$ cat src/rtl/lut_access_arbiter.sv
// lut_access_arbiter
//   Shares one single-port 32-bit coefficient LUT (registered address and
//   registered output, MEM_LATENCY cycles) between NUM_REQ read requesters
//   using round-robin arbitration. Responses are steered back only to the
//   requester that issued them. A host reload is sequenced through a
//   RUN -> DRAIN -> LOAD -> RUN state machine.
//
//   Optional feature macro: LUT_ARB_ADDR_CHECK_EN
//     Adds the addr_err output. Reads at or above DEPTH are granted but
//     skip the RAM and return zero; writes at or above DEPTH are dropped.
//     Either case sets the sticky addr_err flag.
//
// Ports
//   clock, rst_n            clock, asynchronous active-low reset
//   rd_req / rd_addr        per-requester request and packed address
//   rd_gnt                  one-hot grant, combinational in the request cycle
//   rsp_valid / rsp_data    one-hot response strobe and LUT word
//   load_req / load_ack     host reload handshake (level)
//   wr_valid/wr_addr/wr_data host write, honoured only while load_ack is high
//   mem_*                   LUT address/data/rden/wren/q
//   busy                    any read in flight
//   addr_err                sticky out-of-range flag (macro builds only)
module lut_access_arbiter #(
    parameter int NUM_REQ     = 4,
    parameter int ADDR_WIDTH  = 12,
    parameter int DEPTH       = 3072,
    parameter int MEM_LATENCY = 2
) (
    input  logic                          clock,
    input  logic                          rst_n,
    input  logic [NUM_REQ-1:0]            rd_req,
    input  logic [NUM_REQ*ADDR_WIDTH-1:0] rd_addr,
    output logic [NUM_REQ-1:0]            rd_gnt,
    output logic [NUM_REQ-1:0]            rsp_valid,
    output logic [31:0]                   rsp_data,
    input  logic                          load_req,
    output logic                          load_ack,
    input  logic                          wr_valid,
    input  logic [ADDR_WIDTH-1:0]         wr_addr,
    input  logic [31:0]                   wr_data,
    output logic [ADDR_WIDTH-1:0]         mem_address,
    output logic [31:0]                   mem_data,
    output logic                          mem_rden,
    output logic                          mem_wren,
    input  logic [31:0]                   mem_q,
    output logic                          busy
`ifdef LUT_ARB_ADDR_CHECK_EN
    ,
    output logic                          addr_err
`endif
);

    localparam int IDX_W     = $clog2(NUM_REQ);
    localparam int TAG_DEPTH = 1 + MEM_LATENCY;
    localparam logic [IDX_W:0] NUM_REQ_W = (IDX_W+1)'(NUM_REQ);

    if (NUM_REQ < 2 || NUM_REQ > 8 || DEPTH < 1 || DEPTH > (1 << ADDR_WIDTH)) begin : g_param_check
        $error("lut_access_arbiter: parameter out of range");
    end

    typedef enum logic [1:0] {RUN, DRAIN, LOAD} state_t;
    state_t state, state_nxt;

    logic [IDX_W-1:0]      rr_ptr;
    logic                  gnt_any;
    logic [IDX_W-1:0]      gnt_idx;
    logic [IDX_W:0]        cand;
    logic [ADDR_WIDTH-1:0] gnt_addr;
    logic                  arb_en;
    logic                  rd_issue;
    logic                  wr_take;

    logic                  tag_v   [TAG_DEPTH];
    logic [IDX_W-1:0]      tag_idx [TAG_DEPTH];

    // No grant in the cycle load_req is seen, so DRAIN never gains new reads.
    assign arb_en   = (state == RUN) && !load_req;
    assign load_ack = (state == LOAD);

    // Round-robin search starting one past the last winner; the candidate
    // never exceeds 2*NUM_REQ-1, so a single wrap subtraction suffices.
    always_comb begin
        gnt_any = 1'b0;
        gnt_idx = '0;
        cand    = '0;
        for (int unsigned k = 1; k <= NUM_REQ; k++) begin
            cand = {1'b0, rr_ptr} + (IDX_W+1)'(k);
            if (cand >= NUM_REQ_W) begin
                cand = cand - NUM_REQ_W;
            end
            if (arb_en && !gnt_any && rd_req[cand[IDX_W-1:0]]) begin
                gnt_any = 1'b1;
                gnt_idx = cand[IDX_W-1:0];
            end
        end
    end

    always_comb begin
        rd_gnt   = '0;
        gnt_addr = '0;
        if (gnt_any) begin
            rd_gnt[gnt_idx] = 1'b1;
        end
        for (int unsigned i = 0; i < NUM_REQ; i++) begin
            if (gnt_idx == IDX_W'(i)) begin
                gnt_addr = rd_addr[i*ADDR_WIDTH +: ADDR_WIDTH];
            end
        end
    end

`ifdef LUT_ARB_ADDR_CHECK_EN
    localparam logic [ADDR_WIDTH:0] DEPTH_W = (ADDR_WIDTH+1)'(DEPTH);
    logic rd_oor;
    logic wr_oor;
    logic tag_oor [TAG_DEPTH];
    assign rd_oor   = ({1'b0, gnt_addr} >= DEPTH_W);
    assign wr_oor   = ({1'b0, wr_addr} >= DEPTH_W);
    assign rd_issue = gnt_any && !rd_oor;
    assign wr_take  = (state == LOAD) && wr_valid && !wr_oor;

    always_ff @(posedge clock or negedge rst_n) begin
        if (!rst_n) begin
            addr_err <= 1'b0;
        end else if ((gnt_any && rd_oor) || ((state == LOAD) && wr_valid && wr_oor)) begin
            addr_err <= 1'b1;
        end
    end

    always_ff @(posedge clock or negedge rst_n) begin
        if (!rst_n) begin
            for (int unsigned i = 0; i < TAG_DEPTH; i++) begin
                tag_oor[i] <= 1'b0;
            end
        end else begin
            tag_oor[0] <= rd_oor;
            for (int unsigned i = 1; i < TAG_DEPTH; i++) begin
                tag_oor[i] <= tag_oor[i-1];
            end
        end
    end
`else
    assign rd_issue = gnt_any;
    assign wr_take  = (state == LOAD) && wr_valid;
`endif

    // Tag pipeline tracks which requester owns each read in flight; its
    // last stage lines up with mem_q.
    always_ff @(posedge clock or negedge rst_n) begin
        if (!rst_n) begin
            for (int unsigned i = 0; i < TAG_DEPTH; i++) begin
                tag_v[i]   <= 1'b0;
                tag_idx[i] <= '0;
            end
        end else begin
            tag_v[0]   <= gnt_any;
            tag_idx[0] <= gnt_idx;
            for (int unsigned i = 1; i < TAG_DEPTH; i++) begin
                tag_v[i]   <= tag_v[i-1];
                tag_idx[i] <= tag_idx[i-1];
            end
        end
    end

    always_comb begin
        busy = 1'b0;
        for (int unsigned i = 0; i < TAG_DEPTH; i++) begin
            busy = busy | tag_v[i];
        end
    end

    always_comb begin
        rsp_valid = '0;
        rsp_data  = '0;
        if (tag_v[TAG_DEPTH-1]) begin
            rsp_valid[tag_idx[TAG_DEPTH-1]] = 1'b1;
            rsp_data = mem_q;
`ifdef LUT_ARB_ADDR_CHECK_EN
            if (tag_oor[TAG_DEPTH-1]) begin
                rsp_data = '0;
            end
`endif
        end
    end

    // Reads and writes come from disjoint states, so the RAM port never
    // sees both strobes at once; mem_address holds between accesses.
    always_ff @(posedge clock or negedge rst_n) begin
        if (!rst_n) begin
            mem_address <= '0;
            mem_data    <= '0;
            mem_rden    <= 1'b0;
            mem_wren    <= 1'b0;
        end else begin
            mem_rden <= rd_issue;
            mem_wren <= wr_take;
            if (rd_issue) begin
                mem_address <= gnt_addr;
            end else if (wr_take) begin
                mem_address <= wr_addr;
                mem_data    <= wr_data;
            end
        end
    end

    always_ff @(posedge clock or negedge rst_n) begin
        if (!rst_n) begin
            state  <= RUN;
            rr_ptr <= IDX_W'(NUM_REQ - 1);
        end else begin
            state <= state_nxt;
            if (gnt_any) begin
                rr_ptr <= gnt_idx;
            end
        end
    end

    // A write registered this cycle counts as pending, so LOAD is left only
    // once the RAM port is free of host traffic from the previous cycle.
    always_comb begin
        state_nxt = state;
        case (state)
            RUN:     if (load_req) state_nxt = DRAIN;
            DRAIN:   if (!busy) state_nxt = load_req ? LOAD : RUN;
            LOAD:    if (!load_req && !mem_wren) state_nxt = RUN;
            default: state_nxt = RUN;
        endcase
    end

endmodule

$ cat config.mk
export PLATFORM = asap7
export DESIGN_NAME = lut_access_arbiter
export DESIGN_NICKNAME = d
export VERILOG_FILES = /design/src/rtl/lut_access_arbiter.sv
export SDC_FILE = /design/constraint.sdc
export NUM_CORES = 1
export LEC_CHECK = 0
export ABC_CLOCK_PERIOD_IN_PS = 488
export BUFFER_PORTS_ARGS = -buffer_cell BUFx2_ASAP7_75t_R
export CAP_MARGIN = 25
export CORE_ASPECT_RATIO = 0.6
export CORE_UTILIZATION = 48
export CORNER = TC
export CTS_CLUSTER_DIAMETER = 5
export DETAILED_ROUTE_END_ITERATION = 10
export GPL_ROUTABILITY_DRIVEN = 0
export PLACE_DENSITY = 0.83
export SETUP_SLACK_MARGIN = 50.0
export SLEW_MARGIN = 20
export SYNTH_ARGS = -nofsm -noshare
export SYNTH_HDL_FRONTEND = slang
export SYNTH_SLANG_ARGS = --single-unit
$ cat constraint.sdc
# times in ps, capacitances in fF
create_clock -name clock -period 488 [get_ports clock]
set_input_delay 24.4 -clock clock [delete_from_list [all_inputs] [get_ports clock]]
set_output_delay 24.4 -clock clock [all_outputs]
set_load 0.5 [all_outputs]
==> flow_summary.yaml, run 1 <==
status:
  outcome: "finished, final reports clean"
setup_path:
  critPathLaunch: "rr_ptr[1]"
  crit_path_end: "rd_gnt[2]"
  path_max_fanout: 12
  r2r-start: "rr_ptr[1]"
  arrival_ps: 394
  start_kind: "flip-flop"
  end_kind: "output pin"
  worstPathRequired_ps: 464
  r2r_slack_ps: 85
  worstSetupPathType: "reg2out"
  r2r-end: "mem_address[11]"
  reg2regPathDepth: 10
power:
  p_leak_nw: 62.0
  p_total_mw: 0.874
  p_per_area_nw_per_um2: 11100
  max-vdd-ir-drop_mv: 2.77
yosys:
  yosys-top-cells-area: "DFFASRHQNx1 40%, AND2x2 12%, AO21x1 9.6%"
  avgSynthCellArea_sq_um: 0.130
  yosysTopAreaCell: "DFFASRHQNx1"
  synth_top_area_share_pct: 40.4
  yosysSeqAreaShare_pct: 40.4
  syn-cell-area_sq_um: 54.4
  syn-instance-count: 419
  ys_ff_latch: 58
  yosys.cell_types.count: 39
  yosys_warnings: 1
hold_path:
  min_from: "rd_addr[22]"
  hold_class: "in2reg"
job:
  max-cap-violations: 0
timing:
  relSlewSlack_pct: 37.4
  drv_slew: 0
  worstMarginPinSlew_ps: 200
  finalHoldViolations: 0
  fmax_ghz: 2.39
  setup_violations: 0
  rsz0062_at_grt: "no"
  post-route-period-util_pct: 85.8
  finalCriticalPeriod_ps: 419
  fin_setup_tns_ps: 0
  fin_skew_ps: 4.18
clock_tree:
  clockRootBuffer: "BUFx4"
  clockBufferDepth: 2
  clkTransAtPathRegs_ps: 24
  htreeDepth: 3
  cts_tree: "done"
  cts_num_sinks: 58
  clock_latency_ps: 63
  cts_made_buffers: 9
placement:
  place_area_sq_um: 72.7
  port_buffers: 219
  dp_hpwl_mm: 1.24
cells_and_area:
  postLayoutCellArea_sq_um: 78.7
  syn_to_final_growth_pct: 44.7
  diodes: 0
  layout_common_cells: "266 x BUFx2, 71 x AND2x2, 65 x INVx1, 60 x AO21x1"
  post-route-util_pct: 70.8
  layout_commonest_cell: "BUFx2"
  final_nets: 875
  drive_above_1_share_pct: 55.5
floorplanning:
  boundaryPins: 220
  die_x_microns: 15.7
  start_util_pct: 49.0
  die_h_microns: 10.2
  coreArea_sq_um: 111
  dieArea_sq_um: 161
  rows: 30
detailed_routing:
  postRouteAntennaNets: 0
  wl_per_cell_microns: 2.00
  drt-pass1-iter-count: 4
  wl_mm: 1.62
  via_per_inst: 6.39
  drtIter0Drc: 142
  drc: 0
  vias: 5160
global_route:
  grt_usage_pct: 12.0
  grt_pass1_vias: 4739
  grt_max_degree: 41
  grt_pass1_wl_mm: 2.42
  grt_overflow: 0
## per-layer routing
| layer | track usage [%] | wire length (microns) | vias up |
|---|---|---|---|
| M3 | 22.5 | 710 | 481 |
| M4 | 5.38 | 252 | 114 |
| M7 | 0 | 0 | - |
| M2 | 26.7 | 555 | 2590 |
| M6 | 0 | 0 | 0 |
| M5 | 4.47 | 96 | 0 |
| M1 | - | - | 1975 |
## report_power, final
group / switching, mW / total, mW / internal (mW)
clock: 0.0609 / 0.102 / 0.0409
sequential: 0.0262 / 0.253 / 0.226
combinational: 0.247 / 0.520 / 0.273
total: 0.334 / 0.874 / 0.540
## synthesized netlist by cell type (all sizes together)
master / n
AND2: 73
INV: 69
AO21: 60
DFFASRHQN: 58
BUF: 25
OR3: 24
NOR2: 15
NAND2: 14
AND3: 10
OA21: 10
OR4: 9
AND4: 7
OA211: 7
OA31: 5
AO211: 4
AO22: 4
OR2: 4
OAI21: 3
AND5: 2
AO32: 2
AOI211: 2
AOI22: 2
OA221: 2
OA22: 2
AO221: 1
AO31: 1
AOI21: 1
NOR3: 1
OA33: 1
TIEHI: 1
## metrics by stage
stage,cells,hold WS (ps),setup WS [ps]
2_1_floorplan,476,-2.27,132
6_report,808,4.54,69.3
3_3_place_gp,736,46.8,46.0
4_1_cts,798,0.238,57.2
3_5_place_dp,736,47.6,35.5
5_1_grt,808,1.44,58.1
## critical path, stage by stage (launching register included)
cell	delay, ps
DFFASRHQNx1	64
BUFx3	24
BUFx3	26
OA211x2	50
OR3x1	34
AO31x2	35
AND2x4	31
INVx2	20
AND2x2	26
BUFx2	17
## state kept, by name, summed over array words and instances (netlist names)
register,flops
mem_data,32
mem_address,12
mem_rden,1
tag_idx,6
mem_wren,1
tag_v,2
rr_ptr,2
state,2
## layout make-up
type	instances	area (sq um)
Clock buffer	9	0.919
Clock inverter	7	0.656
Fill cell	567	32.4
Inverter	69	3.11
Multi-Input combinational cell	266	26.9
Sequential cell	58	22.0
Tap cell	60	1.75
Tie cell	58	2.54
Timing Repair Buffer	281	20.8
## logic make-up (layout without fill, tap and decap cells)
| family | count (synthesis) | count (layout) | synth area share, % |
|---|---|---|---|
| and+or+nand+nor | 159 | 159 | 26.8 |
| AOI/OAI and AO/OA | 107 | 107 | 22.5 |
| other | 1 | 58 | 0.0804 |
| DFF | 58 | 58 | 40.4 |
| buffers and inverters | 94 | 366 | 10.1 |
## repair_timing
| item | CTS | global route |
|---|---|---|
| gates cloned | 0 | 0 |
| setup buffers | 5 | 4 |
| pin swaps | 2 | 1 |
| hold endpoints to repair | 76 | 6 |
| hold buffers | 41 | 6 |
| resized for setup | 2 | 0 |
| setup endpoints to repair | 10 | 1 |
## worst min path at each step
stage                           end  depth (start not counted)
detailed placement       tag_idx[1]                          1
global route        mem_address[10]                          3
global placement         tag_idx[2]                          1
CTS                  mem_address[7]                          3
finish              mem_address[10]                          3
floorplan                 rr_ptr[0]                          0
(Power assumes the default switching activity.)
==> inputs of run 2 (changes only) <==
--- a/config.mk
+++ b/config.mk
@@ -14,6 +14,7 @@
 export CTS_CLUSTER_DIAMETER = 5
 export DETAILED_ROUTE_END_ITERATION = 10
 export GPL_ROUTABILITY_DRIVEN = 0
+export HOLD_SLACK_MARGIN = 5.0
 export PLACE_DENSITY = 0.83
 export SETUP_SLACK_MARGIN = 50.0
 export SLEW_MARGIN = 20
==> run 2 against run 1 <==
Effect of this change: critical path depth unchanged; clock skew shrank 0.19 ps; first-iteration DRC count is 23% lower; critical path type unchanged; largest cell class unchanged; highest routed layer unchanged.
==> flow_summary.yaml, run 2 (same netlist as run 1, synthesis figures left out) <==
timing:
  fin_setup_tns_ps: 0
  finalCriticalPeriod_ps: 418
  setup_violations: 0
  relSlewSlack_pct: 37.5
  drv_slew: 0
  post-route-period-util_pct: 85.8
  fmax_ghz: 2.39
  fin_skew_ps: 3.99
  setup_slack_ps: 69.5
  worstMarginPinSlew_ps: 200
  finalHoldViolations: 0
  rsz0062_at_grt: "no"
setup_path:
  worstSetupPathType: "reg2out"
  start_kind: "flip-flop"
  arrival_ps: 394
  end_kind: "output pin"
  path_max_fanout: 13
  worstPathRequired_ps: 464
floorplanning:
  coreArea_sq_um: 111
  rows: 30
  die_h_microns: 10.2
  dieArea_sq_um: 161
  start_util_pct: 49.0
  die_x_microns: 15.7
  boundaryPins: 220
cells_and_area:
  largest_register_ffs: 32
  largest_registers: "mem_data x32, mem_address x12, tag_idx x6"
  final_cells: 815
  final_nets: 882
  drive_above_1_share_pct: 55.9
  diodes: 0
  top_register: "mem_data"
  fillCellCount: 554
  layout_common_cells: "271 x BUFx2, 71 x AND2x2, 65 x INVx1, 60 x AO21x1"
  postLayoutCellArea_sq_um: 79.2
  layout_commonest_cell: "BUFx2"
  syn_to_final_growth_pct: 45.6
detailed_routing:
  drc: 0
  wl_mm: 1.61
  via_per_inst: 6.38
  drtIter0Drc: 109
  postRouteAntennaNets: 0
  drt-pass1-iter-count: 4
  vias: 5198
  wl_per_cell_microns: 1.98
power:
  max-vdd-ir-drop_mv: 2.78
  p_per_area_nw_per_um2: 11100
  p_leak_nw: 62.6
clock_tree:
  clock_latency_ps: 62
  clkTransAtPathRegs_ps: 24
  cts_tree: "done"
  clockBufferDepth: 2
  htreeDepth: 3
  cts_made_buffers: 9
  clockRootBuffer: "BUFx4"
  cts_num_sinks: 58
placement:
  preCtsSetupSlack_ps: 35.5
  dp_hpwl_mm: 1.24
  place_area_sq_um: 72.7
  port_buffers: 219
  dp_cells: 736
global_route:
  grt_usage_pct: 12.1
  grt_overflow: 0
  grt_max_degree: 41
  grt_pass1_vias: 4831
  grt_pass1_wl_mm: 2.44
status:
  outcome: "finished, final reports clean"
job:
  max-cap-violations: 0
hold_path:
  hold_class: "in2async"
## run 2: changes by cell type in the layout (fill, tap and decap cells not counted), sizes merged
cell | before | now
BUF | 290 | 297
## run 2: critical path, stage by stage, from the launching register on
cell,delay [ps]
DFFASRHQNx1,62
BUFx6f,28
INVx2,23
AO211x2,43
AO22x1,31
AO31x2,40
AND2x4,32
BUFx3,23
AND3x1,26
BUFx2,19
## run 2: final cells by class
type,count,area (sq um),share of cell area [%]
clock buffer,9,0.919,1.16
clock inverter,7,0.656,0.829
inverter,69,3.11,3.92
multi-input combinational,266,26.9,34.0
sequential,58,22.0,27.8
tap,60,1.75,2.21
tie,58,2.54,3.20
timing repair buffer,288,21.3,26.9
## run 2: what timing repair did
action	in CTS	in global routing
hold buffers	51	1
endpoints found under the setup margin	10	1
endpoints found under the hold margin	82	1
resized for setup	2	0
pin swaps	2	1
setup buffers	5	6
## run 2: stage by stage
step           power [mW]  hold slack (ps)  utilization [%]
2_1_floorplan       0.625            -2.27                -
3_3_place_gp        0.739             46.8             65.5
3_5_place_dp        0.748             47.6             65.5
4_1_cts             0.871             5.21             70.7
5_1_grt             0.915             5.13             71.3
6_report            0.883             6.44             71.3
## run 2: worst paths after layout
path	from	endpoint	slack, ps	depth (start not counted)
max	rr_ptr[0]	rd_gnt[0]	70	9
min	rst_n	mem_data[5]	6	2
max reg2reg	rr_ptr[1]	mem_address[5]	81	11
min reg2reg	tag_idx[4]	tag_idx[2]	44	1
max in group asynchronous	rst_n	mem_address[11]	370	3
min in group clock	wr_addr[7]	mem_address[7]	8	5
## run 2: report_power, final
group	internal (mW)	switching (mW)	total, mW
logic	0.279	0.249	0.528
registers	0.226	0.0264	0.253
clock network	0.0409	0.0605	0.101
total	0.547	0.336	0.883
## run 2: routing by layer
layer	GRT usage, %	wire length [microns]	vias up
M6	0	0	0
M1	-	-	1989
M3	22.9	703	470
M5	4.25	99	0
M2	26.6	556	2622
M4	5.43	251	117
M7	0	0	-
==> inputs of run 3 (changes only) <==
--- a/config.mk
+++ b/config.mk
@@ -9,13 +9,12 @@
 export BUFFER_PORTS_ARGS = -buffer_cell BUFx2_ASAP7_75t_R
 export CAP_MARGIN = 25
 export CORE_ASPECT_RATIO = 0.6
-export CORE_UTILIZATION = 48
+export CORE_UTILIZATION = 30
 export CORNER = TC
 export CTS_CLUSTER_DIAMETER = 5
 export DETAILED_ROUTE_END_ITERATION = 10
 export GPL_ROUTABILITY_DRIVEN = 0
 export HOLD_SLACK_MARGIN = 5.0
-export PLACE_DENSITY = 0.83
 export SETUP_SLACK_MARGIN = 50.0
 export SLEW_MARGIN = 20
 export SYNTH_ARGS = -nofsm -noshare
==> run 3 against run 2 <==
Effect of this change: via count shrank 0.54%; total power hardly changed; combinational power fell by 2%; register-to-register slack better by 12 ps; non-clock buffer count decreased by 7; worst hold slack hardly changed; first-iteration DRC count increased by 0.92%; clock skew decreased by 0.61 ps; highest routed layer unchanged.
==> flow_summary.yaml, run 3 (same netlist as run 1, synthesis figures left out) <==
status:
  outcome: "finished, final reports clean"
hold_path:
  hold_class: "in2async"
clock_tree:
  clkTransAtPathRegs_ps: 21
  cts_made_buffers: 9
  cts_tree: "done"
  htreeDepth: 3
  cts_num_sinks: 58
  clockRootBuffer: "BUFx4"
  clockBufferDepth: 2
  clock_latency_ps: 61
power:
  internal_power_mw: 0.559
  max-vdd-ir-drop_mv: 2.62
  p_leak_nw: 62.4
  combinationalPowerShare_pct: 58.5
  power.switching_mw: 0.323
  p_per_area_nw_per_um2: 11100
  seq_power_share_pct: 28.7
  switching_share_pct: 36.6
  clkPwrFrac_pct: 12.8
timing:
  fmax_ghz: 2.37
  post-route-period-util_pct: 86.6
  drv_slew: 0
  setup_slack_ps: 65.6
  finalHoldViolations: 0
  relSlewSlack_pct: 37.4
  rsz0062_at_grt: "no"
  fin_setup_tns_ps: 0
  setup_violations: 0
  hold_ws_ps: 6.47
  worstMarginPinSlew_ps: 200
  finalCriticalPeriod_ps: 422
  fin_skew_ps: 3.37
floorplanning:
  rows: 38
  die_h_microns: 12.4
  coreArea_sq_um: 178
  boundaryPins: 220
  die_x_microns: 19.4
  start_util_pct: 30.6
  dieArea_sq_um: 241
setup_path:
  r2r-end: "mem_address[0]"
  arrival_ps: 398
  r2r-start: "rr_ptr[0]"
  worstSetupPathType: "reg2out"
  end_kind: "output pin"
  path_max_fanout: 15
  worstPathRequired_ps: 464
  start_kind: "flip-flop"
  reg2regPathDepth: 11
  r2r_slack_ps: 93
  critPathLaunch: "rr_ptr[0]"
cells_and_area:
  regArea_sq_um: 22.0
  layout_common_cells: "268 x BUFx2, 71 x AND2x2, 65 x INVx1, 60 x AO21x1"
  drive_above_1_share_pct: 55.3
  final_nets: 875
  multi_input_area_sq_um: 26.9
  largest_register_ffs: 32
  diodes: 0
  fillCellCount: 927
  syn_to_final_growth_pct: 45.9
  layout_commonest_cell: "BUFx2"
  largest_registers: "mem_data x32, mem_address x12, tag_idx x6"
  top_register: "mem_data"
detailed_routing:
  wl_m2_microns: 665
  m4_length_microns: 210
  drtIter0Drc: 110
  vias: 5170
  postRouteAntennaNets: 0
  wl_mm: 1.60
  drc: 0
  via_per_inst: 6.28
  wl_m3_microns: 620
  wl_per_cell_microns: 1.94
  drt-pass1-iter-count: 4
placement:
  preCtsSetupSlack_ps: 61.0
  port_buffers: 219
  dp_hpwl_mm: 1.29
job:
  max-cap-violations: 0
global_route:
  grt_pass1_vias: 4705
  grt_max_degree: 43
  grt_pass1_wl_mm: 2.42
  grt_overflow: 0
  grt_usage_pct: 7.88
## run 3: changes by cell type in the layout (fill, tap and decap cells not counted), sizes merged
cell	before	now
BUF	297	293
INV	76	72
## run 3: critical path, stage by stage, from the launching register on
cell and delay, ps:
DFFASRHQNx1 60, BUFx6f 26, BUFx6f 22, NAND2x1 10, OA211x2 39, OR3x1 34
OR4x1 48, AND2x6 35, INVx3 19, AND2x2 24, BUFx2 18
## run 3: power groups by stage
| stage | sequential [mW] | clock (mW) | combinational [mW] |
|---|---|---|---|
| 2_1_floorplan | 0.254 | 0 | 0.371 |
| 5_1_grt | 0.257 | 0.120 | 0.541 |
| 4_1_cts | 0.254 | 0.116 | 0.510 |
| 3_3_place_gp | 0.263 | 0 | 0.481 |
| 6_report | 0.253 | 0.113 | 0.515 |
| 3_5_place_dp | 0.264 | 0 | 0.487 |
## run 3: worst max path at each step
stage | end | slack [ps] | cells past startpoint
final | rd_gnt[2] | 66 | 10
after global routing | rd_gnt[2] | 52 | 10
after CTS | rd_gnt[0] | 59 | 9
after detailed placement | mem_address[9] | 61 | 8
after global placement | mem_address[9] | 71 | 8
after floorplan | mem_address[8] | 132 | 9
## run 3: final cells by class
| cell class | count | share of cell area, % |
|---|---|---|
| multi-input cells | 266 | 34.0 |
| flip-flops and latches | 58 | 27.7 |
| repair buffers | 281 | 26.2 |
| inverters | 69 | 3.93 |
| tie cells | 58 | 3.20 |
| well taps | 76 | 2.79 |
| clock buffers | 12 | 1.89 |
| clock inverters | 3 | 0.312 |
## run 3: per-stage QoR
step / util, % / instance area (sq um) / power (mW) / std cells
after global placement: 41.2 / 73.3 / 0.745 / 753
after CTS: 44.4 / 79.0 / 0.880 / 819
after floorplan: - / 56.9 / 0.625 / 476
final: 44.6 / 79.3 / 0.882 / 823
after detailed placement: 41.2 / 73.3 / 0.751 / 753
after global routing: 44.6 / 79.3 / 0.919 / 823
## run 3: what timing repair did
| item | in CTS | in global routing |
|---|---|---|
| setup endpoints to repair | 4 | 2 |
| setup buffers | 2 | 4 |
| gates resized for setup | 1 | 2 |
| pin swaps | 0 | 1 |
| hold endpoints to repair | 84 | 0 |
| hold buffers | 49 | 0 |
## run 3: routing by layer
metal / global-route usage (%) / share of wire [%] / vias to the layer above
M4: 3.68 / 13 / 133
M6: 0 / 0 / 0
M1: - / - / 1974
M3: 12.9 / 39 / 443
M7: 0 / 0 / -
M2: 19.6 / 42 / 2620
M5: 2.88 / 6.3 / 0
